## src/rtl/solver_dispatch_if.sv

```systemverilog
// Host word stream, solver load/control bus and result stream of the solver dispatcher.
interface solver_dispatch_if #(
    parameter int LIMB_INDEX_BITS = 6,
    parameter int DATA_BITS       = 32,
    parameter int TAG_BITS        = 8
) ();
    // Host word stream
    logic                       in_valid;
    logic                       in_ready;
    logic [DATA_BITS-1:0]       in_data;
    // Solver load / control
    logic                       wr_real_en;
    logic                       wr_imag_en;
    logic [LIMB_INDEX_BITS-1:0] wr_ind;
    logic [DATA_BITS-1:0]       limb_data;
    logic                       wr_num_limbs_en;
    logic [LIMB_INDEX_BITS-1:0] num_limbs_data;
    logic                       wr_iter_lim_en;
    logic [15:0]                iter_lim_data;
    logic                       start;
    logic                       out_ready;
    logic [15:0]                iteration_count;
    // Result stream
    logic                       res_valid;
    logic                       res_ready;
    logic [TAG_BITS-1:0]        res_tag;
    logic [15:0]                res_count;
    logic                       res_escaped;
    logic                       res_err;
    logic                       busy;

    // Dispatcher side
    modport master (
        input  in_valid, in_data, out_ready, iteration_count, res_ready,
        output in_ready, wr_real_en, wr_imag_en, wr_ind, limb_data, wr_num_limbs_en,
               num_limbs_data, wr_iter_lim_en, iter_lim_data, start, res_valid, res_tag,
               res_count, res_escaped, res_err, busy
    );

    // Host / solver / consumer side
    modport slave (
        output in_valid, in_data, out_ready, iteration_count, res_ready,
        input  in_ready, wr_real_en, wr_imag_en, wr_ind, limb_data, wr_num_limbs_en,
               num_limbs_data, wr_iter_lim_en, iter_lim_data, start, res_valid, res_tag,
               res_count, res_escaped, res_err, busy
    );
endinterface

```

## src/rtl/solver_dispatch.sv

```systemverilog
// Feeds pixel jobs (header, real limbs, imag limbs) into the solver, starts it, waits for
// completion and returns the tagged iteration count through a one-entry result register.
module solver_dispatch #(
    parameter int LIMB_INDEX_BITS = 6,
    parameter int DATA_BITS       = 32,
    parameter int TAG_BITS        = 8
) (
    input logic                clock,
    input logic                reset_n,
    solver_dispatch_if.master  bus
);

    typedef enum logic [2:0] {
        S_HDR, S_RE, S_IM, S_START, S_WLOW, S_WDONE, S_ERR
    } state_t;

    state_t                     r_state;
    logic [LIMB_INDEX_BITS-1:0] r_cnt;
    logic [TAG_BITS-1:0]        r_tag;

    logic                       r_wr_real_en;
    logic                       r_wr_imag_en;
    logic [LIMB_INDEX_BITS-1:0] r_wr_ind;
    logic [DATA_BITS-1:0]       r_limb_data;
    logic                       r_wr_num_limbs_en;
    logic [LIMB_INDEX_BITS-1:0] r_num_limbs_data;
    logic                       r_wr_iter_lim_en;
    logic [15:0]                r_iter_lim_data;
    logic                       r_start;
    logic                       r_res_valid;
    logic [TAG_BITS-1:0]        r_res_tag;
    logic [15:0]                r_res_count;
    logic                       r_res_escaped;
    logic                       r_res_err;

    logic                       w_in_ready;
    logic                       w_hs;
    logic                       w_last;
    logic [LIMB_INDEX_BITS-1:0] w_hdr_num_limbs;

    // Host words are only taken while loading a job
    assign w_in_ready      = (r_state == S_HDR) || (r_state == S_RE) || (r_state == S_IM);
    assign w_hs            = bus.in_valid && w_in_ready;
    assign w_hdr_num_limbs = bus.in_data[16 +: LIMB_INDEX_BITS];
    // num_limbs_data keeps the job's limb count after its load pulse
    assign w_last          = (r_cnt == r_num_limbs_data - LIMB_INDEX_BITS'(1));

    // Job sequencer with registered solver-side and result outputs
    always_ff @(posedge clock or negedge reset_n) begin
        if (!reset_n) begin
            r_state           <= S_HDR;
            r_cnt             <= '0;
            r_tag             <= '0;
            r_wr_real_en      <= 1'b0;
            r_wr_imag_en      <= 1'b0;
            r_wr_ind          <= '0;
            r_limb_data       <= '0;
            r_wr_num_limbs_en <= 1'b0;
            r_num_limbs_data  <= '0;
            r_wr_iter_lim_en  <= 1'b0;
            r_iter_lim_data   <= '0;
            r_start           <= 1'b0;
            r_res_valid       <= 1'b0;
            r_res_tag         <= '0;
            r_res_count       <= '0;
            r_res_escaped     <= 1'b0;
            r_res_err         <= 1'b0;
        end else begin
            r_wr_real_en      <= 1'b0;
            r_wr_imag_en      <= 1'b0;
            r_wr_num_limbs_en <= 1'b0;
            r_wr_iter_lim_en  <= 1'b0;
            r_start           <= 1'b0;

            // Consumer clear; a capture below in the same cycle overrides it
            if (r_res_valid && bus.res_ready) begin
                r_res_valid <= 1'b0;
            end

            case (r_state)
                S_HDR: begin
                    if (w_hs) begin
                        r_tag <= bus.in_data[DATA_BITS-1 -: TAG_BITS];
                        if (w_hdr_num_limbs == '0) begin
                            r_state <= S_ERR;
                        end else begin
                            r_wr_num_limbs_en <= 1'b1;
                            r_wr_iter_lim_en  <= 1'b1;
                            r_num_limbs_data  <= w_hdr_num_limbs;
                            r_iter_lim_data   <= bus.in_data[15:0];
                            r_cnt             <= '0;
                            r_state           <= S_RE;
                        end
                    end
                end
                S_RE, S_IM: begin
                    if (w_hs) begin
                        r_wr_real_en <= (r_state == S_RE);
                        r_wr_imag_en <= (r_state == S_IM);
                        r_wr_ind     <= r_cnt;
                        r_limb_data  <= bus.in_data;
                        if (w_last) begin
                            r_cnt   <= '0;
                            r_state <= (r_state == S_RE) ? S_IM : S_START;
                        end else begin
                            r_cnt <= r_cnt + LIMB_INDEX_BITS'(1);
                        end
                    end
                end
                S_START: begin
                    r_start <= 1'b1;
                    r_state <= S_WLOW;
                end
                S_WLOW: begin
                    // A high out_ready here may be left over from the previous job
                    if (!bus.out_ready) begin
                        r_state <= S_WDONE;
                    end
                end
                S_WDONE: begin
                    if (bus.out_ready && !r_res_valid) begin
                        r_res_valid   <= 1'b1;
                        r_res_tag     <= r_tag;
                        r_res_count   <= bus.iteration_count;
                        r_res_escaped <= (bus.iteration_count != 16'hFFFF);
                        r_res_err     <= 1'b0;
                        r_state       <= S_HDR;
                    end
                end
                S_ERR: begin
                    if (!r_res_valid) begin
                        r_res_valid   <= 1'b1;
                        r_res_tag     <= r_tag;
                        r_res_count   <= '0;
                        r_res_escaped <= 1'b0;
                        r_res_err     <= 1'b1;
                        r_state       <= S_HDR;
                    end
                end
                default: r_state <= S_HDR;
            endcase
        end
    end

    assign bus.in_ready        = w_in_ready;
    assign bus.wr_real_en      = r_wr_real_en;
    assign bus.wr_imag_en      = r_wr_imag_en;
    assign bus.wr_ind          = r_wr_ind;
    assign bus.limb_data       = r_limb_data;
    assign bus.wr_num_limbs_en = r_wr_num_limbs_en;
    assign bus.num_limbs_data  = r_num_limbs_data;
    assign bus.wr_iter_lim_en  = r_wr_iter_lim_en;
    assign bus.iter_lim_data   = r_iter_lim_data;
    assign bus.start           = r_start;
    assign bus.res_valid       = r_res_valid;
    assign bus.res_tag         = r_res_tag;
    assign bus.res_count       = r_res_count;
    assign bus.res_escaped     = r_res_escaped;
    assign bus.res_err         = r_res_err;
    assign bus.busy            = (r_state != S_HDR);

endmodule

```

## src/flat_wrapper.sv

```systemverilog
// flat-port wrapper written by rule: the top's interface ports become plain ports
module solver_dispatch_flat 
#(
    parameter int LIMB_INDEX_BITS = 6,
    parameter int DATA_BITS       = 32,
    parameter int TAG_BITS        = 8
)
  (clock, reset_n, bus_in_valid, bus_in_data, bus_out_ready, bus_iteration_count, bus_res_ready, bus_in_ready, bus_wr_real_en, bus_wr_imag_en, bus_wr_ind, bus_limb_data, bus_wr_num_limbs_en, bus_num_limbs_data, bus_wr_iter_lim_en, bus_iter_lim_data, bus_start, bus_res_valid, bus_res_tag, bus_res_count, bus_res_escaped, bus_res_err, bus_busy);
  solver_dispatch_if #(.LIMB_INDEX_BITS(LIMB_INDEX_BITS), .DATA_BITS(DATA_BITS), .TAG_BITS(TAG_BITS)) bus_i ();
  input logic clock;
  input logic reset_n;
  input wire logic [$bits(bus_i.in_valid)-1:0] bus_in_valid;
  input wire logic [$bits(bus_i.in_data)-1:0] bus_in_data;
  input wire logic [$bits(bus_i.out_ready)-1:0] bus_out_ready;
  input wire logic [$bits(bus_i.iteration_count)-1:0] bus_iteration_count;
  input wire logic [$bits(bus_i.res_ready)-1:0] bus_res_ready;
  output wire logic [$bits(bus_i.in_ready)-1:0] bus_in_ready;
  output wire logic [$bits(bus_i.wr_real_en)-1:0] bus_wr_real_en;
  output wire logic [$bits(bus_i.wr_imag_en)-1:0] bus_wr_imag_en;
  output wire logic [$bits(bus_i.wr_ind)-1:0] bus_wr_ind;
  output wire logic [$bits(bus_i.limb_data)-1:0] bus_limb_data;
  output wire logic [$bits(bus_i.wr_num_limbs_en)-1:0] bus_wr_num_limbs_en;
  output wire logic [$bits(bus_i.num_limbs_data)-1:0] bus_num_limbs_data;
  output wire logic [$bits(bus_i.wr_iter_lim_en)-1:0] bus_wr_iter_lim_en;
  output wire logic [$bits(bus_i.iter_lim_data)-1:0] bus_iter_lim_data;
  output wire logic [$bits(bus_i.start)-1:0] bus_start;
  output wire logic [$bits(bus_i.res_valid)-1:0] bus_res_valid;
  output wire logic [$bits(bus_i.res_tag)-1:0] bus_res_tag;
  output wire logic [$bits(bus_i.res_count)-1:0] bus_res_count;
  output wire logic [$bits(bus_i.res_escaped)-1:0] bus_res_escaped;
  output wire logic [$bits(bus_i.res_err)-1:0] bus_res_err;
  output wire logic [$bits(bus_i.busy)-1:0] bus_busy;
  assign bus_i.in_valid = bus_in_valid;
  assign bus_i.in_data = bus_in_data;
  assign bus_i.out_ready = bus_out_ready;
  assign bus_i.iteration_count = bus_iteration_count;
  assign bus_i.res_ready = bus_res_ready;
  assign bus_in_ready = bus_i.in_ready;
  assign bus_wr_real_en = bus_i.wr_real_en;
  assign bus_wr_imag_en = bus_i.wr_imag_en;
  assign bus_wr_ind = bus_i.wr_ind;
  assign bus_limb_data = bus_i.limb_data;
  assign bus_wr_num_limbs_en = bus_i.wr_num_limbs_en;
  assign bus_num_limbs_data = bus_i.num_limbs_data;
  assign bus_wr_iter_lim_en = bus_i.wr_iter_lim_en;
  assign bus_iter_lim_data = bus_i.iter_lim_data;
  assign bus_start = bus_i.start;
  assign bus_res_valid = bus_i.res_valid;
  assign bus_res_tag = bus_i.res_tag;
  assign bus_res_count = bus_i.res_count;
  assign bus_res_escaped = bus_i.res_escaped;
  assign bus_res_err = bus_i.res_err;
  assign bus_busy = bus_i.busy;
  solver_dispatch #(.LIMB_INDEX_BITS(LIMB_INDEX_BITS), .DATA_BITS(DATA_BITS), .TAG_BITS(TAG_BITS)) u_core (.clock(clock), .reset_n(reset_n), .bus(bus_i));
endmodule
```

## config.mk

```make
export PLATFORM = asap7
export DESIGN_NAME = solver_dispatch_flat
export DESIGN_NICKNAME = d
export VERILOG_FILES = /design/src/rtl/solver_dispatch_if.sv /design/src/rtl/solver_dispatch.sv /design/src/flat_wrapper.sv
export SDC_FILE = /design/constraint.sdc
export NUM_CORES = 1
export LEC_CHECK = 0
export BUFFER_PORTS_ARGS = -buffer_cell BUFx2_ASAP7_75t_R
export CAP_MARGIN = 20
export CORE_MARGIN = 1.5
export CORE_UTILIZATION = 38
export CORNER = TC
export CTS_CLUSTER_DIAMETER = 40
export CTS_CLUSTER_SIZE = 25
export DETAILED_ROUTE_END_ITERATION = 6
export SYNTH_ARGS = -nofsm -noshare
export SYNTH_HDL_FRONTEND = slang
export SYNTH_SLANG_ARGS = --single-unit
```

## constraint.sdc

```tcl
# times in ps, capacitances in fF
create_clock -name clock -period 280 [get_ports clock]
set_input_delay 42 -clock clock [delete_from_list [all_inputs] [get_ports clock]]
set_output_delay 42 -clock clock [all_outputs]
set_load 3 [all_outputs]
```

==> impl_results.md, run 1 <==
* Post-placement cell area at 92.5 µm²
* Final slew viol count at 0
* Reg2reg setup slack at 3 ps
* Post-synthesis simple-gate area fraction at 15.0%
* Crit path time final at 277 ps
* Final-report setup violation count at 0
* Post-placement setup slack at 1.33 ps
* Sequential share of the synthesized area at 55.3%
* Synth area leader: DFFASRHQNx1
* Initial Util at 38.6%
* DR WL M4 at 169 µm
* Peak fanout along the critical path at 21
* Adder-Cell Fraction of Synth Area at 0%
* Routed wl M3 at 776 µm
* Clock power frac at 10.4%
* Finished Cell Area at 98.5 µm²
* GPL Wtd Cong at 0.545
* Peak VDD IR at 5.09 mV
* FILL cells at 1,049
* Setup CP Type: reg2reg
* Number of global-route vias before repair at 5,325
* Die area at 287 µm²
* GR Util All Layers at 7.22%
* Total of warnings raised by yosys at 1
* Clock Tree Root: BUFx4
* DIE WIDTH at 17.0 µm
* Routed via count at 5,607
* Netlist cell types at 35
* Post-synthesis compound-gate area fraction at 17.7%
* Clock Skew at 4.80 ps
* HP Start: bus_iteration_count[11]
* Pre-antenna DRT Iters at 4
* Worst EP arrival at 327 ps
* Mapped Area at 74.0 µm²
* Proportion of layout cells with a drive suffix above 1 at 36.3%
* Routed len/inst at 1.85 µm
* Worst hold path type: in2reg
* Synth top cells by count: DFFASRHQNx1, INVx1, AO21x1, AND3x1, NOR2x1
* Net Sw Frac at 40.7%
* Status: completed
* Largest net degree at the start of global routing at 54
* Pint at 1.47 mW
* Xor/xnor share of the synthesized area at 1.95%
* DP HPWL at 1270 µm
* Rows at 51
* Pwr dens at 25,100 nW/µm²
* Critical Path Start Type: flip-flop
* CP required at 330 ps
* Grt ovf at 0
* Max-Cap Viols at 0
* Min setup slack post-route at 3.19 ps
* Combinational fraction of design power at 55.4%
* Final worst-path cycle share at 98.9%
* Net Switching at 1.01 mW
* Crit path from: u_core.r_state[0]
* DRT M2 WL at 685 µm
* Synthesized area per cell at 0.149 µm²
* Ys async rst share at 100%
* Yosys reg bits at 108
* Area contributors post-synth: DFFASRHQNx1, AO21x1, AND3x1
* Core Footprint at 192 µm²
* TritonCTS buffer count at 9
* DRC at 0
* Crit. End Element: flip-flop
* Register share of total power at 34.3%
* Least-Margin Pin Slew at 124 ps
* Vias/cell at 6.06
* LEAKAGE at 64.8 nW
* DR top layer: M5
* CTS tree: built
* Largest family of logic cells by synthesized area: compound AO/OA/AOI/OAI gates
* Multi-input gate area at 25.7 µm²
* Clock latency on the worst-skew pair at 67 ps
* TritonCTS Sinks at 108
* Routed Antenna Nets at 0
* First-pass GRT wire length at 2680 µm
* Hold Vio Cnt, Final at 0
* Die Y at 17.0 µm
* Detailed Route WL at 1710 µm
* Longest Clk Path Bufs at 2
* Cell count after synthesis at 498
* Diode count at 0
* Area share of the largest cell type after synthesis at 55.3%
* Top-count cell post-synth: DFFASRHQNx1
* FF-to-FF Start: u_core.r_state[0]
* Io pins at 147
* I/O Buffers at 146
* CTS clock-pin slew for the worst setup and hold paths at 31 ps
* Iter 0 DRT Violations at 159
* Fmax at 3610 MHz
* Top_reg_cell synth: DFFASRHQNx1
* Final nets at 871
* Unrepaired setup endpoints after global routing: yes
* Rel. slew slack at 61.3%
* Area Overhead vs Synth at 33.2%
* Register Area at 40.9 µm²
* H-Tree Depth at 3
==> cell families after synthesis <==
kind of cell    after synthesis
other cells                   1
simple gates                123
xor+xnor                      9
compound gates              125
flops                       108
buf+inv                     132
==> per-layer routing <==
layer  track usage, %  vias to the layer above
M2               16.6                     3058
M6                  0                        0
M5               2.32                        0
M3               13.6                      329
M4               3.10                       87
M7                  0                        -
M1                  -                     2133
==> flip-flops by register name (all words and copies together) (netlist names) <==
register	cells
u_core.bus.limb_data	32
u_core.bus.iter_lim_data	16
u_core.bus.res_count	16
u_core.bus.res_tag	8
u_core.r_tag	8
u_core.bus.num_limbs_data	6
u_core.bus.wr_ind	6
u_core.r_cnt	6
u_core.r_state	3
u_core.bus.res_err	1
u_core.bus.res_escaped	1
u_core.bus.res_valid	1
u_core.bus.start	1
u_core.bus.wr_imag_en	1
u_core.bus.wr_num_limbs_en	1
u_core.bus.wr_real_en	1
==> layout make-up <==
cell class	instances	share of cell area [%]
Clock buffer	12	1.49
Tap cell	102	3.02
Inverter	99	4.41
Tie cell	108	4.79
Timing Repair Buffer	235	18.3
Multi-Input combinational cell	257	26.1
Clock inverter	4	0.370
Sequential cell	108	41.5
==> per-stage QoR <==
step / power (mW) / std cells / setup TNS [ps] / util (%) / hold WS [ps]
finish: 2.47 / 925 / 0 / 51.4 / 7.41
global route: 2.58 / 925 / -12.1 / 51.4 / 1.05
CTS: 2.48 / 921 / 0 / 51.1 / 0.207
detailed placement: 2.21 / 855 / 0 / 48.2 / 54.3
global placement: 2.19 / 855 / 0 / 48.2 / 53.4
floorplan: 1.87 / 605 / -9.76 / - / 20.8
==> power groups by stage <==
| stage | registers [mW] | logic, mW | clock network [mW] |
|---|---|---|---|
| 2_1_floorplan | 0.851 | 1.02 | 0 |
| 3_3_place_gp | 0.867 | 1.33 | 0 |
| 6_report | 0.848 | 1.37 | 0.257 |
| 5_1_grt | 0.860 | 1.44 | 0.277 |
| 3_5_place_dp | 0.868 | 1.34 | 0 |
| 4_1_cts | 0.850 | 1.37 | 0.263 |
==> what timing repair did <==
action / in CTS / in global routing
hold buffers: 46 / 2
setup endpoints to repair: 2 / 64
resized for setup: 0 / 4
pin swaps: 1 / 1
setup buffers: 4 / 2
endpoints found under the hold margin: 69 / 2
==> placed cells by master (no fill, tap or decap), drive strengths merged <==
cell type,netlist,final
BUF,33,247
DFFASRHQN,108,108
TIEHI,1,108
INV,99,103
AO21,63,63
AND3,49,49
NOR2,32,32
AO22,17,17
OA21,15,15
NAND2,13,13
AOI21,9,9
AND2,8,8
OAI21,8,8
AND4,6,6
OA211,6,6
OR3,6,6
XNOR2,5,5
XOR2,4,4
OR2,3,3
OR4,2,2
OAI22,2,2
AOI22,2,2
AND5,2,2
NOR3,1,1
OR5,1,1
AO31,1,1
AO221,1,1
AOI211,1,1
==> worst max-delay path, stage by stage (launching register included) <==
cell and delay (ps):
DFFASRHQNx1 70, BUFx3 29, BUFx3 21, AND2x2 24
AO21x1 32, NAND2x2 39, AO22x1 39
==> final timing paths <==
path | endpoint | depth (start not counted)
setup / recovery | u_core.bus.res_count[13] | 6
min in group asynchronous | u_core.bus.limb_data[21] | 3
setup reg to reg | u_core.bus.res_count[13] | 6
hold reg to reg | u_core.bus.res_tag[7] | 1
hold / removal | u_core.bus.res_count[11] | 3
max in group asynchronous | u_core.bus.limb_data[28] | 3
Power figures use the tool's default switching activity.
==> run 2, diff against run 1 <==
- CELL_PAD_IN_SITES_DETAIL_PLACEMENT: unset -> 1
- CELL_PAD_IN_SITES_GLOBAL_PLACEMENT: unset -> 1
- PLACE_DENSITY_LB_ADDON: unset -> 0.1
==> impl_results.md, run 2 (same netlist as run 1, synthesis figures left out) <==
* H-Tree Depth at 3
* Pre-antenna DRT Iters at 4
* Worst setup endpoint: u_core.r_cnt[2]
* Grt ovf at 0
* Register Area at 40.9 µm²
* TritonCTS Sinks at 108
* Clock Skew at 4.75 ps
* Vias/cell at 6.09
* LEAKAGE at 66.6 nW
* GR Util All Layers at 7.92%
* Critical Path Start Type: flip-flop
* Max FFs per register at 32
* Final-report setup violation count at 0
* Fmax at 3610 MHz
* Multi-input gate area at 25.9 µm²
* Final worst-path cycle share at 98.9%
* Reg2Reg Depth at 7
* CTS clock-pin slew for the worst setup and hold paths at 31 ps
* DRT M2 WL at 703 µm
* Setup TNS at 0 ps
* Pwr dens at 25,400 nW/µm²
* Clock latency on the worst-skew pair at 67 ps
* Final slew viol count at 0
* Hold Vio Cnt, Final at 1
* GPL Wtd Cong at 0.542
* TritonCTS buffer count at 9
* Most frequent cells in the layout: BUFx2, DFFASRHQNx1, TIEHIx1
* Routed Antenna Nets at 0
* CTS tree: built
* Die area at 287 µm²
* Longest Clk Path Bufs at 2
* Routed len/inst at 2.00 µm
* Max-Cap Viols at 0
* Initial Util at 38.6%
* Peak VDD IR at 5.47 mV
* Clock Tree Root: BUFx4
* I/O Buffers at 146
* DR top layer: M5
* Diode count at 0
* Iter 0 DRT Violations at 130
* R2R Path End: u_core.r_cnt[2]
* Peak fanout along the critical path at 6
* Post-placement cell area at 93.0 µm²
* Violated checks: hold timing
* Status: finished, violations left
* Rows at 51
* DRC at 0
* Number of global-route vias before repair at 5,726
* Worst EP arrival at 329 ps
* Reg2reg setup slack at 3 ps
* FF-to-FF Start: u_core.r_state[1]
* Area Overhead vs Synth at 34.5%
* Crit path time final at 277 ps
* Io pins at 147
* Routed via count at 5,654
* Commonest non-fill, non-tap cell in the layout: BUFx2
* CP required at 332 ps
* Unrepaired setup endpoints after global routing: yes
* Proportion of layout cells with a drive suffix above 1 at 36.7%
* Rel. slew slack at 55.9%
* Finished Cell Area at 99.5 µm²
* Die Y at 17.0 µm
* Crit. End Element: flip-flop
* Worst hold path type: in2async
* First-pass GRT wire length at 2920 µm
* DP HPWL at 1380 µm
* DIE WIDTH at 17.0 µm
* Final core utilization at 51.9%
* Power consumption at 2.53 mW
* Detailed Route WL at 1860 µm
* Core Footprint at 192 µm²
* Largest net degree at the start of global routing at 40
* Hold Slack at -1.66 ps
* Final nets at 874
* Setup CP Type: reg2reg
* Least-Margin Pin Slew at 141 ps
* Routed wl M3 at 891 µm
* DR WL M4 at 172 µm
* FILL cells at 1,395
* Crit path from: u_core.r_state[1]
## run 2: cell count changes in the layout (fill, tap and decap cells not counted), sizes merged
cell,change
INV,+1
BUF,+2
## run 2: what timing repair did
item	4_1_cts	5_1_grt
pin swaps	0	9
cloned	0	2
endpoints found under the setup margin	3	53
hold buffers	47	0
gates resized for setup	5	16
setup buffers	3	2
endpoints found under the hold margin	81	0
## run 2: per-stage QoR
step           setup slack, ps  instances
2_1_floorplan            -9.76        605
3_5_place_dp            -0.331        858
4_1_cts                  -2.15        924
3_3_place_gp              2.84        858
5_1_grt                  -6.17        928
6_report                  2.98        928
## run 2: power by group
part	leakage [nW]	internal [mW]	switching, mW
Sequential	18.1	0.739	0.112
Clock	2.08	0.0934	0.153
Combinational	46.5	0.666	0.769
## run 2: cell type report
type / count / area share (%)
clock buffer: 11 / 1.30
multi-input combinational: 257 / 26.0
clock inverter: 5 / 0.410
tie: 108 / 4.75
timing repair buffer: 238 / 19.0
sequential: 108 / 41.1
tap: 102 / 2.99
inverter: 99 / 4.37
## run 2: layer usage
layer / track usage [%] / vias up
M7: 0 / -
M6: 0 / 0
M5: 2.81 / 0
M4: 3.12 / 93
M3: 15.9 / 286
M2: 16.9 / 3136
M1: - / 2139
## run 2: worst max-delay path: stages (launching register included)
cell         delay (ps)
DFFASRHQNx1          69
BUFx3                29
OA21x2               27
AND2x2               23
OAI21x1              20
OR3x1                41
XNOR2x2              33
OA21x2               21
## run 2: worst min-delay path by stage
stage,end,from,cells after the start,slack (ps)
after floorplan,u_core.bus.iter_lim_data[0],reset_n,0,21
after global placement,u_core.bus.res_valid,bus_res_ready,2,55
after detailed placement,u_core.bus.res_valid,bus_res_ready,2,56
after CTS,u_core.bus.wr_ind[1],reset_n,2,0.09
after global routing,u_core.bus.res_count[7],bus_iteration_count[7],3,1
final,u_core.bus.wr_ind[1],reset_n,2,-2
==> run 3, diff against run 2 <==
- CORE_MARGIN: 1.5 -> unset
- CTS_BUF_LIST: unset -> BUFx8_ASAP7_75t_R BUFx16f_ASAP7_75t_R
==> impl_results.md, run 3 (same netlist as run 1, synthesis figures left out) <==
* Status: finished, violations left
* I/O Buffers at 146
* Crit path time final at 275 ps
* Fmax at 3630 MHz
* Area Overhead vs Synth at 29.5%
* Top cell by count, worst path: OA21x2
* Clock Tree Root: BUFx8
* Clock latency on the worst-skew pair at 56 ps
* CP required at 320 ps
* DR WL M4 at 148 µm
* Finished Cell Area at 95.8 µm²
* Diode count at 0
* Largest net degree at the start of global routing at 44
* Register share of total power at 34.0%
* Clock Skew at 3.70 ps
* Multi-input gate area at 25.8 µm²
* Final Non-Filler Cells at 875
* Crit. End Element: flip-flop
* Power consumption at 2.51 mW
* Io pins at 147
* Routed len/inst at 1.90 µm
* H-Tree Depth at 3
* Least-Margin Pin Slew at 143 ps
* Final worst-path cycle share at 98.3%
* Worst hold path type: in2async
* DIE WIDTH at 16.0 µm
* GPL Wtd Cong at 0.566
* Post-placement cell area at 92.9 µm²
* TritonCTS Sinks at 108
* Pint at 1.49 mW
* Proportion of layout cells with a drive suffix above 1 at 32.2%
* Most frequent cells in the layout: BUFx2, DFFASRHQNx1, TIEHIx1
* Rel. slew slack at 55.3%
* Worst EP arrival at 315 ps
* Final nets at 821
* Routed via count at 5,380
* Min setup slack post-route at 4.76 ps
* LEAKAGE at 62.5 nW
* CTS tree: built
* Violated checks: hold timing
* Longest Clk Path Bufs at 2
* Grt ovf at 0
* Clock power frac at 11.9%
* Worst stage delay on the critical path at 79 ps
* DP HPWL at 1250 µm
* Net Switching at 1.02 mW
* FILL cells at 1,335
* CP Buf/Inv Count at 0
* First-pass GRT wire length at 2620 µm
* CTS clock-pin slew for the worst setup and hold paths at 21 ps
* Combinational fraction of design power at 54.1%
* Routed wl M3 at 790 µm
* Initial Util at 38.7%
* Rows at 51
* Max FFs per register at 32
* Pre-antenna DRT Iters at 3
* TritonCTS buffer count at 9
* Hold Slack at -0.910 ps
* Number of global-route vias before repair at 5,302
* Setup TNS at 0 ps
* Final-report setup violation count at 0
* Die Y at 16.0 µm
* Unrepaired setup endpoints after global routing: yes
* Hold Vio Cnt, Final at 7
* Final core utilization at 50.1%
* Net Sw Frac at 40.6%
* Peak VDD IR at 4.71 mV
* Crit path max-delay family: flip-flops
* CP max stage cell: DFFASRHQNx1
* Max-Cap Viols at 0
* Peak fanout along the critical path at 4
* Commonest non-fill, non-tap cell in the layout: BUFx2
* Final slew viol count at 0
* DRT M2 WL at 644 µm
* Iter 0 DRT Violations at 123
* Placed cell count at 856
* Setup CP Type: reg2reg
* Register Area at 40.9 µm²
* Core Footprint at 191 µm²
* DRC at 0
* GR Util All Layers at 8.10%
* Die area at 255 µm²
* Vias/cell at 6.15
* Routed Antenna Nets at 0
* Critical Path Start Type: flip-flop
* Detailed Route WL at 1660 µm
* Crit-path cells: XOR2x2 -> AND4x1 -> OR3x1 -> OA21x2 -> OA211x2 -> OA21x2
* Pwr dens at 26,200 nW/µm²
* Post-placement setup slack at -2.92 ps
* DR top layer: M5
[run 3: cell count changes in the layout (fill, tap and decap cells not counted), sizes merged]
cell	change
BUF	-54
CKINVDC	+1
[run 3: worst paths after layout]
path	start	to	slack, ps	cells past startpoint
min in group clock	bus_in_data[15]	u_core.bus.iter_lim_data[15]	5	2
hold reg to reg	u_core.bus.res_tag[0]	u_core.bus.res_tag[0]	57	1
max in group asynchronous	reset_n	u_core.bus.res_count[8]	179	2
setup reg to reg	u_core.r_cnt[5]	u_core.r_state[1]	5	6
hold / removal	reset_n	u_core.bus.limb_data[14]	-0.9	1
setup / recovery	u_core.r_cnt[5]	u_core.r_state[1]	5	6
[run 3: layout make-up]
class / count / share of cell area (%)
Clock buffer: 10 / 1.83
Inverter: 99 / 4.55
Tie cell: 108 / 4.93
Timing Repair Buffer: 185 / 15.2
Tap cell: 102 / 3.10
Multi-Input combinational cell: 257 / 26.9
Sequential cell: 108 / 42.7
Clock inverter: 6 / 0.806
[run 3: routing by layer]
layer / global-route usage, % / up-vias
M1: - / 2033
M2: 17.9 / 3007
M3: 16.0 / 258
M4: 3.05 / 82
M5: 2.90 / 0
M6: 0 / 0
M7: 0 / -
[run 3: power groups by stage]
stage / logic (mW) / registers (mW) / clock network [mW]
2_1_floorplan: 1.02 / 0.851 / 0
3_3_place_gp: 1.34 / 0.863 / 0
3_5_place_dp: 1.35 / 0.866 / 0
4_1_cts: 1.36 / 0.854 / 0.305
5_1_grt: 1.43 / 0.865 / 0.319
6_report: 1.36 / 0.852 / 0.299
[run 3: timing repair]
item,CTS,global route
hold buffers,1,0
gates resized for setup,0,4
endpoints found under the setup margin,0,33
setup buffers,0,2
endpoints found under the hold margin,1,0
